**src/rtl/key_emu_pkg.sv**
```systemverilog
// Shared types and helpers for the keypad matrix emulator.
package key_emu_pkg;

  typedef enum logic [2:0] {
    IDLE       = 3'd0,
    BOUNCE_IN  = 3'd1,
    HOLD       = 3'd2,
    BOUNCE_OUT = 3'd3,
    GAP        = 3'd4
  } state_t;

  localparam logic [3:0] IDLE_ROW = 4'b1111;

  // Clock cycles per millisecond, never less than one.
  function automatic int cycles_per_ms(input int clk_hz);
    return (clk_hz / 1000 < 1) ? 1 : clk_hz / 1000;
  endfunction

  function automatic int at_least_one(input int v);
    return (v < 1) ? 1 : v;
  endfunction

endpackage

```
**src/rtl/ms_tick_gen.sv**
```systemverilog
// Clearable prescaler: one-cycle tick every CYCLES clocks, restarted by clear.
module ms_tick_gen #(
  parameter int CYCLES = 50000
) (
  input  logic clk,
  input  logic rst_n,
  input  logic clear,
  output logic tick
);

  localparam int CW = (CYCLES > 1) ? $clog2(CYCLES) : 1;

  logic [CW-1:0] count;

  assign tick = (count == CW'(CYCLES - 1));

  always_ff @(posedge clk or negedge rst_n) begin
    if (!rst_n) begin
      count <= '0;
    end else if (clear || tick) begin
      count <= '0;
    end else begin
      count <= count + CW'(1);
    end
  end

endmodule

```
**src/rtl/key_matrix_emu.sv**
```systemverilog
// 4x4 passive keypad emulator: timed key press with optional contact bounce.
// Bounce phases are built only when KEY_EMU_BOUNCE_EN is defined.
module key_matrix_emu
  import key_emu_pkg::*;
#(
  parameter int CLK_HZ     = 50_000_000,
  parameter int PRESS_MS   = 50,
  parameter int RELEASE_MS = 30,
  parameter int BOUNCE_MS  = 5
) (
  input  logic       clk,
  input  logic       rst_n,
  input  logic [3:0] col,
  input  logic       key_valid,
  input  logic [3:0] key_code,
  output logic       key_ready,
  output logic [3:0] row,
  output logic       busy,
  output logic       done
);

  localparam int CYC       = cycles_per_ms(CLK_HZ);
  localparam int PRESS_L   = at_least_one(PRESS_MS);
  localparam int RELEASE_L = at_least_one(RELEASE_MS);
  localparam int BOUNCE_L  = at_least_one(BOUNCE_MS);
  localparam int MAX_PR    = (PRESS_L > RELEASE_L) ? PRESS_L : RELEASE_L;
  localparam int MAX_MS    = (MAX_PR > BOUNCE_L) ? MAX_PR : BOUNCE_L;
  localparam int MS_W      = (MAX_MS > 1) ? $clog2(MAX_MS) : 1;

  state_t          state;
  logic [3:0]      code;
  logic [MS_W-1:0] ms_cnt;
  logic [MS_W-1:0] phase_last;
  logic            accept;
  logic            ms_tick;
  logic            phase_end;
  logic            contact;

  assign accept    = key_valid && key_ready;
  assign phase_end = ms_tick && (ms_cnt == phase_last);

  // Prescaler restarts on accept so every phase is a whole number of ms.
  ms_tick_gen #(
    .CYCLES(CYC)
  ) u_tick (
    .clk  (clk),
    .rst_n(rst_n),
    .clear(accept),
    .tick (ms_tick)
  );

  always_comb begin
    phase_last = '0;
    case (state)
      BOUNCE_IN, BOUNCE_OUT: phase_last = MS_W'(BOUNCE_L - 1);
      HOLD:                  phase_last = MS_W'(PRESS_L - 1);
      GAP:                   phase_last = MS_W'(RELEASE_L - 1);
      default:               phase_last = '0;
    endcase
  end

  always_ff @(posedge clk or negedge rst_n) begin
    if (!rst_n) begin
      state     <= IDLE;
      code      <= '0;
      ms_cnt    <= '0;
      key_ready <= 1'b1;
      busy      <= 1'b0;
      done      <= 1'b0;
    end else begin
      done <= 1'b0;
      case (state)
        IDLE: begin
          if (accept) begin
            code      <= key_code;
            ms_cnt    <= '0;
            key_ready <= 1'b0;
            busy      <= 1'b1;
`ifdef KEY_EMU_BOUNCE_EN
            state     <= BOUNCE_IN;
`else
            state     <= HOLD;
`endif
          end
        end
`ifdef KEY_EMU_BOUNCE_EN
        BOUNCE_IN: begin
          if (phase_end) begin
            ms_cnt <= '0;
            state  <= HOLD;
          end else if (ms_tick) begin
            ms_cnt <= ms_cnt + MS_W'(1);
          end
        end
        BOUNCE_OUT: begin
          if (phase_end) begin
            ms_cnt <= '0;
            state  <= GAP;
          end else if (ms_tick) begin
            ms_cnt <= ms_cnt + MS_W'(1);
          end
        end
`endif
        HOLD: begin
          if (phase_end) begin
            ms_cnt <= '0;
`ifdef KEY_EMU_BOUNCE_EN
            state  <= BOUNCE_OUT;
`else
            state  <= GAP;
`endif
          end else if (ms_tick) begin
            ms_cnt <= ms_cnt + MS_W'(1);
          end
        end
        GAP: begin
          if (phase_end) begin
            ms_cnt    <= '0;
            state     <= IDLE;
            done      <= 1'b1;
            key_ready <= 1'b1;
            busy      <= 1'b0;
          end else if (ms_tick) begin
            ms_cnt <= ms_cnt + MS_W'(1);
          end
        end
        default: begin
          state     <= IDLE;
          ms_cnt    <= '0;
          key_ready <= 1'b1;
          busy      <= 1'b0;
        end
      endcase
    end
  end

  // Bounce: entering edge is closed on even ms, leaving edge closed on odd ms.
  always_comb begin
    contact = 1'b0;
    case (state)
      BOUNCE_IN:  contact = ~ms_cnt[0];
      HOLD:       contact = 1'b1;
      BOUNCE_OUT: contact = ms_cnt[0];
      default:    contact = 1'b0;
    endcase
  end

  always_comb begin
    row = IDLE_ROW;
    if (contact) begin
      row[code[3:2]] = col[code[1:0]];
    end
  end

endmodule

```
**config.mk**
```make
export PLATFORM = ihp-sg13g2
export DESIGN_NAME = key_matrix_emu
export DESIGN_NICKNAME = d
export VERILOG_FILES = /design/src/rtl/key_emu_pkg.sv /design/src/rtl/ms_tick_gen.sv /design/src/rtl/key_matrix_emu.sv
export SDC_FILE = /design/constraint.sdc
export NUM_CORES = 1
export LEC_CHECK = 0
export ABC_AREA = 0
export BUFFER_PORTS_ARGS = -buffer_cell sg13g2_buf_2
export CAP_MARGIN = 25
export CORE_MARGIN = 25
export CORE_UTILIZATION = 41
export CTS_CLUSTER_DIAMETER = 40
export CTS_CLUSTER_SIZE = 8
export DETAILED_ROUTE_END_ITERATION = 8
export PLACE_DENSITY = 0.72
export SYNTH_ARGS = -nofsm -noshare
export SYNTH_HDL_FRONTEND = slang
export SYNTH_HIERARCHICAL = 1
export SYNTH_SLANG_ARGS = --single-unit
```
**constraint.sdc**
```tcl
create_clock -name clk -period 1.18 [get_ports clk]
set_input_delay 0.118 -clock clk [delete_from_list [all_inputs] [get_ports clk]]
set_output_delay 0.118 -clock clk [all_outputs]
set_load 0.05 [all_outputs]
```
Word-level counts from Yosys, hierarchy flattened
Index checks and enable logic that the tools add are counted.
{ "classes": {"n_addsub": 2, "eq_ne": 10, "n_reduce_logical": 11, "muxes": 24, "magnitude_cmp": 3, "n_bitwise": 4} }
{ "ops": {"columns": ["cell", "count"], "rows": [
  ["$mux 6", 3],
  ["$pmux 6 s3", 1],
  ["$add 16x1->16 const B", 1],
  ["$eq 16x16->1 const B", 1],
  ["$mux 16", 1],
  ["$pmux 6 s2", 1],
  ["$mux 3", 3],
  ["$pmux 1 s3", 3],
  ["$pmux 3 s3", 1],
  ["$mux 1", 8],
  ["$add 6x1->6 const B", 1],
  ["$eq 3x2->1 const B", 2],
  ["$eq 6x6->1", 1],
  ["$lt 2x3->1 const B", 2],
  ["$reduce_and 3->1", 2],
  ["$mux 4", 1],
  ["$ne 2x2->1 const B", 2],
  ["$not 4->4", 1],
  ["$or 4x4->4", 1],
  ["$reduce_and 2->1", 2],
  ["$reduce_or 2->1", 2],
  ["$eq 3x1->1 const B", 1],
  ["$eq 3x3->1 const B", 1],
  ["$logic_and 1x1->1", 3],
  ["8 further kinds", 9]
]} }
{ "totals": {"out_inout_bits": 7, "in_bits": 11, "regBits": 32, "wordCells": 61} }

Longest topological paths before layout
Gate-level depths: netlist of run 1.
{ "depth": {"depth_word": 7, "ltp_mapped": 8, "depth_no_buf": 8} }

Hierarchy
The synthesis of run 1 kept the hierarchy.
{ "by_module_without_submodules": {"columns": ["module", "area_each_um2", "instances", "cells_per_inst", "seq_area_each_um2"], "rows": [
  ["key_matrix_emu", 1496.8, 1, 86, 734.8],
  ["ms_tick_gen", 1486.0, 1, 83, 783.8]
]} }

Worst setup path before layout of run 1
No wires, ideal clock.
{ "synth_path": {"path_kind": "reg-to-reg", "startpoint": "register u_tick.count[0]", "endpoint": "register ms_cnt[3]", "period_less_slack_ps": 1298, "stages_incl_launch_ff": 9, "n_path_buf": 0, "path_slack_ps": -118, "t_arrival_ps": 1173, "setup_time_ps": 125, "required_ps": 1055, "path_cell_list": "dfrbpq_1 > nand4_1 > or4_1 > nor2_1 > a21oi_1 > o21ai_1 > nand4_1 > xor2_1 > a21oi_1"} }
{ "synth_via": {"elab_chain_len": 4, "word_cells_on_any_way": 6, "cone_classes": "eq/ne: 2; mux: 2; reduce/logical: 2"} }
{ "synth_rtl": {"columns": ["item", "line", "rtl"], "rows": [
  ["start: declaration", "ms_tick_gen.sv:13", "logic [CW-1:0] count;"],
  ["start signal: assignment", "ms_tick_gen.sv:23", "count <= count + CW'(1);"],
  ["$eq 16x16->1 *", "ms_tick_gen.sv:15", "assign tick = (count == CW'(CYCLES - 1));"],
  ["named net ms_tick", "key_matrix_emu.sv:35", "logic ms_tick;"],
  ["$logic_and 1x1->1", "key_matrix_emu.sv:40", "assign phase_end = ms_tick && (ms_cnt == phase_last);"],
  ["$mux 6 or $ne 3x1->1 (tied branches)", null, null],
  ["$pmux 6 s2 or $reduce_and 2->1 (tied branches)", null, null],
  ["end signal: assignment", "key_matrix_emu.sv:113", "ms_cnt <= ms_cnt + MS_W'(1);"],
  ["end signal: assignment", "key_matrix_emu.sv:124", "ms_cnt <= ms_cnt + MS_W'(1);"],
  ["end: declaration", "key_matrix_emu.sv:32", "logic [MS_W-1:0] ms_cnt;"]
]} }
Mark *: on every way through the listed nets, which the timed path passes. The rest lies on a longest branch.
A chain may end at the register's enable or synchronous reset.

Worst setup path in the final report of run 1
{ "layout_path": {"startpoint": "register u_tick.count[3]", "endpoint": "register ms_cnt[3]"} }
The elaborated chain is that of the path after synthesis.

==> out/results.tsv, run 1 <==
metric	value	unit
antenna_found_initial	0	
dp.cells	221	
fin_util	52.35	%
synth_seq_cells	31	
first_iter_violations	125	
cp-end-kind	register	
start_util	42.46	%
core	7025	um2
post-route-period-util	109.6	%
yosysSeqAreaShare	50.91	%
fin_area	3678	um2
required	1280	ps
drcViolationCount	0	
die_area	18300	um2
setup_viol	11	
multiInputGateArea	1383	um2
syn_inst	169	
route.metal4.wl	148	um
holdCritPathClass	in2reg	
p_switching	468.9	uW
ys.flop_type	dfrbpq_1	
clkPwrFrac	23.9	%
dr_wl_metal3	1974	um
relSlewSlack	89.94	%
cts.path.max_buffers	2	
grt_start_max_net_pins	9	
comb_power_share	13.0	%
postPlaceCellArea	3368	um2
finalHoldViolations	0	
rsz0062_at_grt	true	
syn_area	2983	um2
outcome	complete, but fails checks	
clkSinkCount	31	
yosys_warnings	4	
wl_per_cell	20.17	um
die_x	135.3	um
drv_slew	0	
ant_nets	0	
clkLatencyLatePin	220	ps
criticalPathCategory	reg2reg	
swShare	18.55	%
root_buffer	buf_4	
pwr-share-seq	63.1	%
cts_hold_buf	0	
cpPeakStageDelay	210	ps
cp.arrival	1390	ps
vias_per_cell	5.545	
globalRouteOverflowTotal	0	
cp-start-kind	register	
cpMostUsedCell	nand4_1	
diodes	0	
io_pins	18	
cts_tree	built	
clock_skew	6.282	ps
maxCapViolCount	0	
grt_use_total	4.014	%
crit_chain	nand4_1 > or4_1 > nor2_2 > a21oi_2 > o21ai_1 > nand4_1 > xor2_1 > a21oi_1	
cts-buffers-inserted	9	
avgSynthCellArea	17.65	um2
cp_slowest_cell	or4_1	
htree_levels	3	
synth_cell_types	29	
regArea	1526	um2
path_buf_inv	0	
cp_max_fo	5	
ir_worst_vdd	3089	uV
rows	22	
num_vias	1364	
p_leak	0.2262	uW
drv_fanout	0	
tightest_slew	252.3	ps
grt_pass1_wl	8020	um
path_clk_slew	40	ps
fin_crit	1293	ps
hpwl	3664	um
r2r_slack	-110	ps
globalplace.congestion	0.4764	
fin_nets	252	
grt_pass1_vias	1378	
layout_setup_ws	-113.3	ps
p_per_area	687.3	nW/um2
cp_top_family	simple AND/OR/NAND/NOR gates	
syn-num-nets	180	
die_h	135.3	um
layoutNonFillerInstCount	246	
metal2_length	2838	um
drive_above_1_share	24.39	%
drt_first_pass_iters	4	
max_freq	773.2	MHz
syn_to_final_growth	23.30	%
port_buffers	17	
num-fill-cells	407	
p_int	2059	uW
wl	4961	um
tap_cells	0	
violations	negative setup slack	
-- registers in the layout (all words and copies together) (netlist names) --
signal,flops
key_ready,1
ms_cnt,6
u_tick/count,16
busy,1
done,1
state,2
code,4
-- cells by family after synthesis --
| kind of cell | Yosys count | synth area share [%] |
|---|---|---|
| AND/OR/NAND/NOR | 79 | 24.76 |
| AO/OA/AOI/OAI | 20 | 6.384 |
| buffers and inverters | 13 | 3.711 |
| multiplexers | 7 | 4.988 |
| XOR/XNOR | 19 | 9.246 |
| flip-flops | 31 | 50.91 |
-- per-stage QoR --
| stage | hold slack, ps | power (uW) | TNS (ps) | worst slack (ps) |
|---|---|---|---|---|
| final | 87.72 | 2528 | -794.1 | -113.3 |
| after global routing | 66.45 | 2639 | -2328 | -258.0 |
| after CTS | 76.78 | 2524 | -806.3 | -97.82 |
| after detailed placement | 311.0 | 1910 | -739.1 | -117.2 |
| after global placement | 302.6 | 1903 | -511.1 | -80.19 |
| after floorplan | 215.0 | 1792 | -21.64 | -18.45 |
-- metal layers --
layer	up-vias	track usage (%)	share of wire, %
Metal2	584	10.62	57
Metal5	-	0	0
Metal4	0	0	3.0
Metal3	29	5.982	40
Metal1	751	-	-
-- power by group through the flow --
stage          clock, uW  combinational, uW  sequential, uW
2_1_floorplan          0                158            1630
3_3_place_gp           0                297            1610
3_5_place_dp           0                299            1610
4_1_cts              619                311            1590
5_1_grt              663                376            1600
6_report             605                329            1590
-- final timing paths --
kind                                 start                to  cells after the start
setup / recovery           u_tick/count[3]         ms_cnt[3]                      8
hold / removal                 key_code[2]           code[2]                      2
setup reg to reg           u_tick/count[3]         ms_cnt[3]                      8
hold reg to reg                    code[1]           code[1]                      1
max in group asynchronous            rst_n  u_tick/count[15]                      2
min in group asynchronous            rst_n         ms_cnt[5]                      1
-- cell type report --
class	instances	area share [%]
sequential	31	41.49
clock buffer	15	4.736
clock inverter	1	0.1480
timing repair buffer	64	14.50
multi-input combinational	125	37.59
inverter	10	1.529
-- layout by cell type, fill, tap and decap left out, types with 5 or more instances in the layout --
cell type  Yosys  layout
buf_1          0      43
buf_2          1      25
nand3_1        6       6
o21ai_1        8       8
xnor2_1       13      13
nor3_1         6       5
nor2_2        11      13
buf_4          0      10
dfrbpq_1      31      27
nand4_1        5       5
nand2_1       11      10
inv_1         10      10
xor2_1         6       6
mux2_1         5       5
a21oi_1        9       7
nor2_1        16      14
nand2b_1       5       5
-- synthesized netlist by cell type, types with 3 or more instances --
cell       n  area share (%)
dfrbpq_1  31              51
nor2_1    16             3.9
xnor2_1   13             6.3
nand2_1   11             2.7
nor2_2    11             4.0
inv_1     10             1.8
a21oi_1    9             2.7
o21ai_1    8             2.4
nand3_1    6             1.8
nor3_1     6             1.8
xor2_1     6             2.9
mux2_1     5             3.0
nand2b_1   5             1.5
nand4_1    5             1.8
and2_1     4             1.2
and3_1     3             1.3
or2_1      3            0.91
or4_1      3             1.5
-- repair_timing --
action	4_1_cts	5_1_grt
setup endpoints to repair	15	16
resized for setup	8	11
setup buffers	2	7
pin swaps	4	4
-- worst reg2reg max path, stage delays in order (launching register included) --
cell and delay (ps):
dfrbpq_1 180, nand4_1 140, or4_1 210, nor2_2 90, a21oi_2 60, o21ai_1 110, nand4_1 190, xor2_1 130
a21oi_1 60
No activity file was read; power rests on OpenSTA's default activity.
==> run 2: changes to the inputs <==
--- a/config.mk
+++ b/config.mk
@@ -10,6 +10,7 @@
 export CAP_MARGIN = 25
 export CORE_MARGIN = 25
 export CORE_UTILIZATION = 41
+export CTS_BUF_LIST = sg13g2_buf_8
 export CTS_CLUSTER_DIAMETER = 40
 export CTS_CLUSTER_SIZE = 8
 export DETAILED_ROUTE_END_ITERATION = 8
==> run 2 against run 1 <==
Effect of this change: the run still ends with negative setup slack unresolved; clock power rose by 49%; sequential power barely moved; largest power group unchanged; sequential cell count did not move; critical path type unchanged; highest routed layer unchanged; power rose by 12%; die area did not move; final cell count fell by 0.81%; fmax barely moved.
==> out/results.tsv, run 2 (synthesized netlist as in run 1, its figures left out) <==
metric	value	unit	change
grt_use_total	4.076	%	was 4.014%
cp_max_fo	5		unchanged
fin_hold_ws	139.8	ps	was 87.72 ps
vias_per_cell	5.484		was 5.545
die_area	18300	um2	unchanged
comb_power_share	11.6	%	was 13.0%
p_switching	524.8	uW	was 468.9 uW
cp.arrival	1340	ps	was 1390 ps
p_leak	0.2258	uW	was 0.2262 uW
drt_first_pass_iters	4		unchanged
cp_slowest_cell	or4_1		unchanged
drv_slew	0		unchanged
path_buf_inv	0		unchanged
clkSinkCount	31		unchanged
rsz0062_at_grt	true		unchanged
required	1230	ps	was 1280 ps
max_freq	772.8	MHz	was 773.2 MHz
core	7025	um2	unchanged
criticalPathCategory	reg2reg		unchanged
antenna_found_initial	0		unchanged
tightest_slew	258.4	ps	was 252.3 ps
globalplace.congestion	0.4764		unchanged
grt_pass1_wl	8085	um	was 8020 um
reg_top3	u_tick/count: 16 flops, ms_cnt: 6 flops, code: 4 flops		unchanged
p_per_area	762.4	nW/um2	was 687.3 nW/um2
clock_skew	4.453	ps	was 6.282 ps
port_buffers	17		unchanged
crit_chain	nand4_1 > or4_1 > nor2_2 > a21oi_2 > o21ai_1 > nand4_1 > xor2_1 > a21oi_1		unchanged
fin_tns_setup	-796.0	ps	was -794.1 ps
clkLatencyLatePin	170	ps	was 220 ps
finalHoldViolations	0		unchanged
tap_cells	0		unchanged
rows	22		unchanged
swShare	18.57	%	was 18.55%
wl_per_cell	20.50	um	was 20.17 um
cpMostUsedCell	nand4_1		unchanged
setup_viol	11		unchanged
outcome	complete, but fails checks		unchanged
htree_levels	3		unchanged
final_common_cell	buf_1		unchanged
wl	5003	um	was 4961 um
start_util	42.46	%	unchanged
path_clk_slew	30	ps	was 40 ps
cp-end-kind	register		unchanged
clkPwrFrac	31.8	%	was 23.9%
post-route-period-util	109.7	%	was 109.6%
hpwl	3664	um	unchanged
die_h	135.3	um	unchanged
drive_above_1_share	22.95	%	was 24.39%
syn_to_final_growth	24.27	%	was 23.30%
drv_fanout	0		unchanged
relSlewSlack	89.69	%	was 89.94%
ir_worst_vdd	2738	uV	was 3089 uV
cts_tree	built		unchanged
ant_nets	0		unchanged
diodes	0		unchanged
maxCapViolCount	0		unchanged
final_cell_mix	buf_1, dfrbpq_1, buf_2		unchanged
io_pins	18		unchanged
fin_nets	250		was 252
cts_hold_buf	0		unchanged
holdCritPathClass	in2reg		unchanged
cp-start-kind	register		unchanged
grt_pass1_vias	1378		unchanged
violations	negative setup slack		unchanged
num_vias	1338		was 1364
pwr-share-seq	56.6	%	was 63.1%
grt_start_max_net_pins	9		unchanged
root_buffer	buf_8		was buf_4
dp_slack	-117.2	ps	unchanged
largest_register	u_tick/count		unchanged
fin_crit	1294	ps	was 1293 ps
cts.path.max_buffers	2		unchanged
largest_reg_flops	16		unchanged
globalRouteOverflowTotal	0		unchanged
first_iter_violations	112		was 125
die_x	135.3	um	unchanged
cp_top_family	simple AND/OR/NAND/NOR gates		unchanged
layout_setup_ws	-114.0	ps	was -113.3 ps
cpPeakStageDelay	210	ps	about the same
p_int	2301	uW	was 2059 uW
drcViolationCount	0		unchanged
cts-buffers-inserted	9		unchanged
run 2: area by class of cell:
| cell class | count | area, um2 |
|---|---|---|
| Fill cell | 406 | 3319 |
| Sequential cell | 31 | 1524 |
| Multi-Input combinational cell | 125 | 1375 |
| Timing Repair Buffer | 62 | 502.6 |
| Clock buffer | 9 | 212.3 |
| Inverter | 10 | 54.43 |
| Clock inverter | 7 | 38.10 |
run 2: power by group through the flow:
stage | combinational, uW | sequential (uW) | clock [uW]
after floorplan | 158 | 1630 | 0
after CTS | 310 | 1600 | 915
after global placement | 297 | 1610 | 0
after global routing | 376 | 1600 | 968
final | 328 | 1600 | 899
after detailed placement | 299 | 1610 | 0
run 2: timing repair:
action | CTS | global route
resized for setup | 5 | 8
setup endpoints to repair | 12 | 16
endpoints found under the hold margin | 0 | 0
setup buffers | 2 | 5
pin swaps | 5 | 4
run 2: worst reg2reg max path, stage by stage (launching register included):
cell	delay, ps
dfrbpq_1	180
nand4_1	140
or4_1	210
nor2_2	90
a21oi_2	60
o21ai_1	120
nand4_1	190
xor2_1	130
a21oi_1	60
run 2: final timing paths:
check,startpoint,slack (ps),to,cells after the start
max,u_tick/count[3],-110,ms_cnt[3],8
min,key_code[0],140,code[0],2
max reg2reg,u_tick/count[3],-110,ms_cnt[3],8
min reg2reg,code[1],320,code[1],1
max in group asynchronous,rst_n,710,u_tick/count[13],2
min in group asynchronous,rst_n,170,ms_cnt[5],1
run 2: routing by layer:
metal	wire length (um)	global-route usage, %	vias to the layer above
Metal5	0	0	-
Metal4	102	0	0
Metal3	1987	5.923	27
Metal2	2913	10.98	566
Metal1	-	-	745
run 2: stage by stage:
step / power, uW / std cells / util (%) / instance area [um2]
detailed placement: 1910 / 221 / 47.93 / 3368
global route: 2950 / 244 / 52.76 / 3707
global placement: 1903 / 221 / 47.93 / 3368
floorplan: 1792 / 169 / - / 2990
CTS: 2824 / 239 / 51.94 / 3649
finish: 2826 / 244 / 52.76 / 3707
==> run 3: changes to the inputs <==
--- a/config.mk
+++ b/config.mk
@@ -10,7 +10,7 @@
 export CAP_MARGIN = 25
 export CORE_MARGIN = 25
 export CORE_UTILIZATION = 41
-export CTS_BUF_LIST = sg13g2_buf_8
+export CTS_BUF_LIST = sg13g2_buf_2
 export CTS_CLUSTER_DIAMETER = 40
 export CTS_CLUSTER_SIZE = 8
 export DETAILED_ROUTE_END_ITERATION = 8
==> run 3 against run 2 <==
Effect of this change: the flow still finishes with violations (negative setup slack); count of clock-buffer cells in the layout up 6; sequential share of layout area is 0.70 points higher; sequential cell count unchanged; register-to-register slack barely moved; fmax increased by 0.13%; clock power is 43% lower; clock skew grew 10 ps; first-iteration DRC count shrank 5.4%; global-route usage is essentially flat; critical path type unchanged.
==> out/results.tsv, run 3 (synthesized netlist as in run 1, its figures left out) <==
metric	value	unit	change
drive_above_1_share	26.72	%	was 22.95%
tightest_slew	253.0	ps	was 258.4 ps
ir_worst_vdd	3302	uV	was 2738 uV
antenna_found_initial	0		unchanged
setup_viol	11		unchanged
wl_per_cell	20.57	um	was 20.50 um
grt_pass1_vias	1392		was 1378
fin_crit	1292	ps	was 1294 ps
violations	negative setup slack		unchanged
grt_start_max_net_pins	9		unchanged
cp_slowest_cell	or4_1		unchanged
regArea	1526	um2	was 1524 um2
num-fill-cells	414		was 406
holdCritPathClass	in2reg		unchanged
path_buf_inv	0		unchanged
fin_hold_ws	57.61	ps	was 139.8 ps
layoutNonFillerInstCount	247		was 244
cts-buffers-inserted	9		unchanged
r2r_start	u_tick/count[12]		was u_tick/count[3]
largest_reg_flops	16		unchanged
ff2ff_path_depth	8		unchanged
finalHoldViolations	0		unchanged
root_buffer	buf_2		was buf_8
criticalPathCategory	reg2reg		unchanged
required	1310	ps	was 1230 ps
hold_depth	2		unchanged
whs_endpoint	code[2]		was code[0]
drv_slew	0		unchanged
first_iter_violations	106		was 112
start_util	42.46	%	unchanged
grt_use_total	4.031	%	was 4.076%
rows	22		unchanged
clock_skew	14.62	ps	was 4.453 ps
holdCritStartpoint	key_code[2]		was key_code[0]
cts_hold_buf	0		unchanged
cp.arrival	1420	ps	was 1340 ps
die_area	18300	um2	unchanged
vias_per_cell	5.474		was 5.484
ant_nets	0		unchanged
hpwl	3664	um	unchanged
core	7025	um2	unchanged
diodes	0		unchanged
io_pins	18		unchanged
cts.path.max_buffers	2		unchanged
drcViolationCount	0		unchanged
cp-end-kind	register		unchanged
crit_chain	or2_1 > or4_1 > nor2_2 > a21oi_2 > o21ai_1 > nand4_1 > xor2_1 > a21oi_1		was nand4_1 > or4_1 > nor2_2 > a21oi_2 > o21ai_1 > nand4_1 > xor2_1 > a21oi_1
drv_fanout	0		unchanged
p_leak	0.2261	uW	was 0.2258 uW
wl	5080	um	was 5003 um
maxCapViolCount	0		unchanged
path_clk_slew	60	ps	was 30 ps
port_buffers	17		unchanged
max_freq	773.8	MHz	was 772.8 MHz
globalRouteOverflowTotal	0		unchanged
r2r_slack	-110	ps	about the same
r2r-end	ms_cnt[3]		unchanged
dp.cells	221		unchanged
cp_max_fo	5		unchanged
syn_to_final_growth	22.32	%	was 24.27%
grt_pass1_wl	8013	um	was 8085 um
tap_cells	0		unchanged
largest_register	u_tick/count		unchanged
post-route-period-util	109.5	%	was 109.7%
layout_setup_ws	-112.3	ps	was -114.0 ps
fin_nets	253		was 250
multiInputGateArea	1383	um2	was 1375 um2
relSlewSlack	89.91	%	was 89.69%
rsz0062_at_grt	true		unchanged
num_vias	1352		was 1338
die_h	135.3	um	unchanged
clkSinkCount	31		unchanged
htree_levels	3		unchanged
cts_tree	built		unchanged
cpPeakStageDelay	230	ps	was 210 ps
outcome	complete, but fails checks		unchanged
die_x	135.3	um	unchanged
cp-start-kind	register		unchanged
p_per_area	664.4	nW/um2	was 762.4 nW/um2
cp_top_family	simple AND/OR/NAND/NOR gates		unchanged
globalplace.congestion	0.4764		unchanged
clkLatencyLatePin	250	ps	was 170 ps
drt_first_pass_iters	4		unchanged
reg_top3	u_tick/count: 16 flops, ms_cnt: 6 flops, code: 4 flops		unchanged
final_cell_mix	buf_2, buf_1, dfrbpq_1		was buf_1, dfrbpq_1, buf_2
## run 3: per-stage QoR
step,power (uW),TNS [ps],area [um2],setup slack (ps),utilization [%]
after floorplan,1792,-21.64,2990,-18.45,-
after global placement,1903,-511.1,3368,-80.19,47.93
after detailed placement,1910,-739.1,3368,-117.2,47.93
after CTS,2421,-780.6,3573,-96.16,50.85
after global routing,2530,-2468,3649,-255.6,51.94
final,2424,-742.4,3649,-112.3,51.94
## run 3: worst max path at each step
stage                           startpoint         to  slack [ps]  cells past startpoint
after floorplan            u_tick/count[1]  ms_cnt[3]         -20                      8
after global placement     u_tick/count[3]  ms_cnt[3]         -80                      8
after detailed placement   u_tick/count[3]  ms_cnt[3]        -120                      8
after CTS                  u_tick/count[1]       busy        -100                     10
after global routing       u_tick/count[3]  ms_cnt[3]        -260                      8
final                     u_tick/count[12]  ms_cnt[3]        -110                      8
## run 3: area by class of cell
| type | count | area share [%] |
|---|---|---|
| clock buffer | 15 | 3.729 |
| sequential | 31 | 41.82 |
| clock inverter | 1 | 0.1492 |
| inverter | 10 | 1.542 |
| multi-input combinational | 125 | 37.89 |
| timing repair buffer | 65 | 14.87 |
## run 3: where the power goes
part	internal (uW)	total, uW	switching [uW]
Combinational	156	325	169
Clock	248	511	263
Sequential	1550	1590	33.2
Total	1960	2420	465
## run 3: what timing repair did
action,4_1_cts,5_1_grt
setup endpoints to repair,15,16
endpoints found under the hold margin,0,0
setup buffers,3,7
gates resized for setup,10,9
pin swaps,4,4
## run 3: worst reg2reg max path: stages (launching register included)
cell      delay [ps]
dfrbpq_1         190
or2_1            100
or4_1            240
nor2_2           100
a21oi_2           60
o21ai_1          110
nand4_1          190
xor2_1           130
a21oi_1           60
## run 3: layer usage
| metal | vias up | routed length (um) | global-route usage [%] |
|---|---|---|---|
| Metal1 | 750 | - | - |
| Metal4 | 0 | 126 | 0.07712 |
| Metal3 | 25 | 1983 | 6.199 |
| Metal5 | - | 0 | 0 |
| Metal2 | 577 | 2970 | 10.33 |
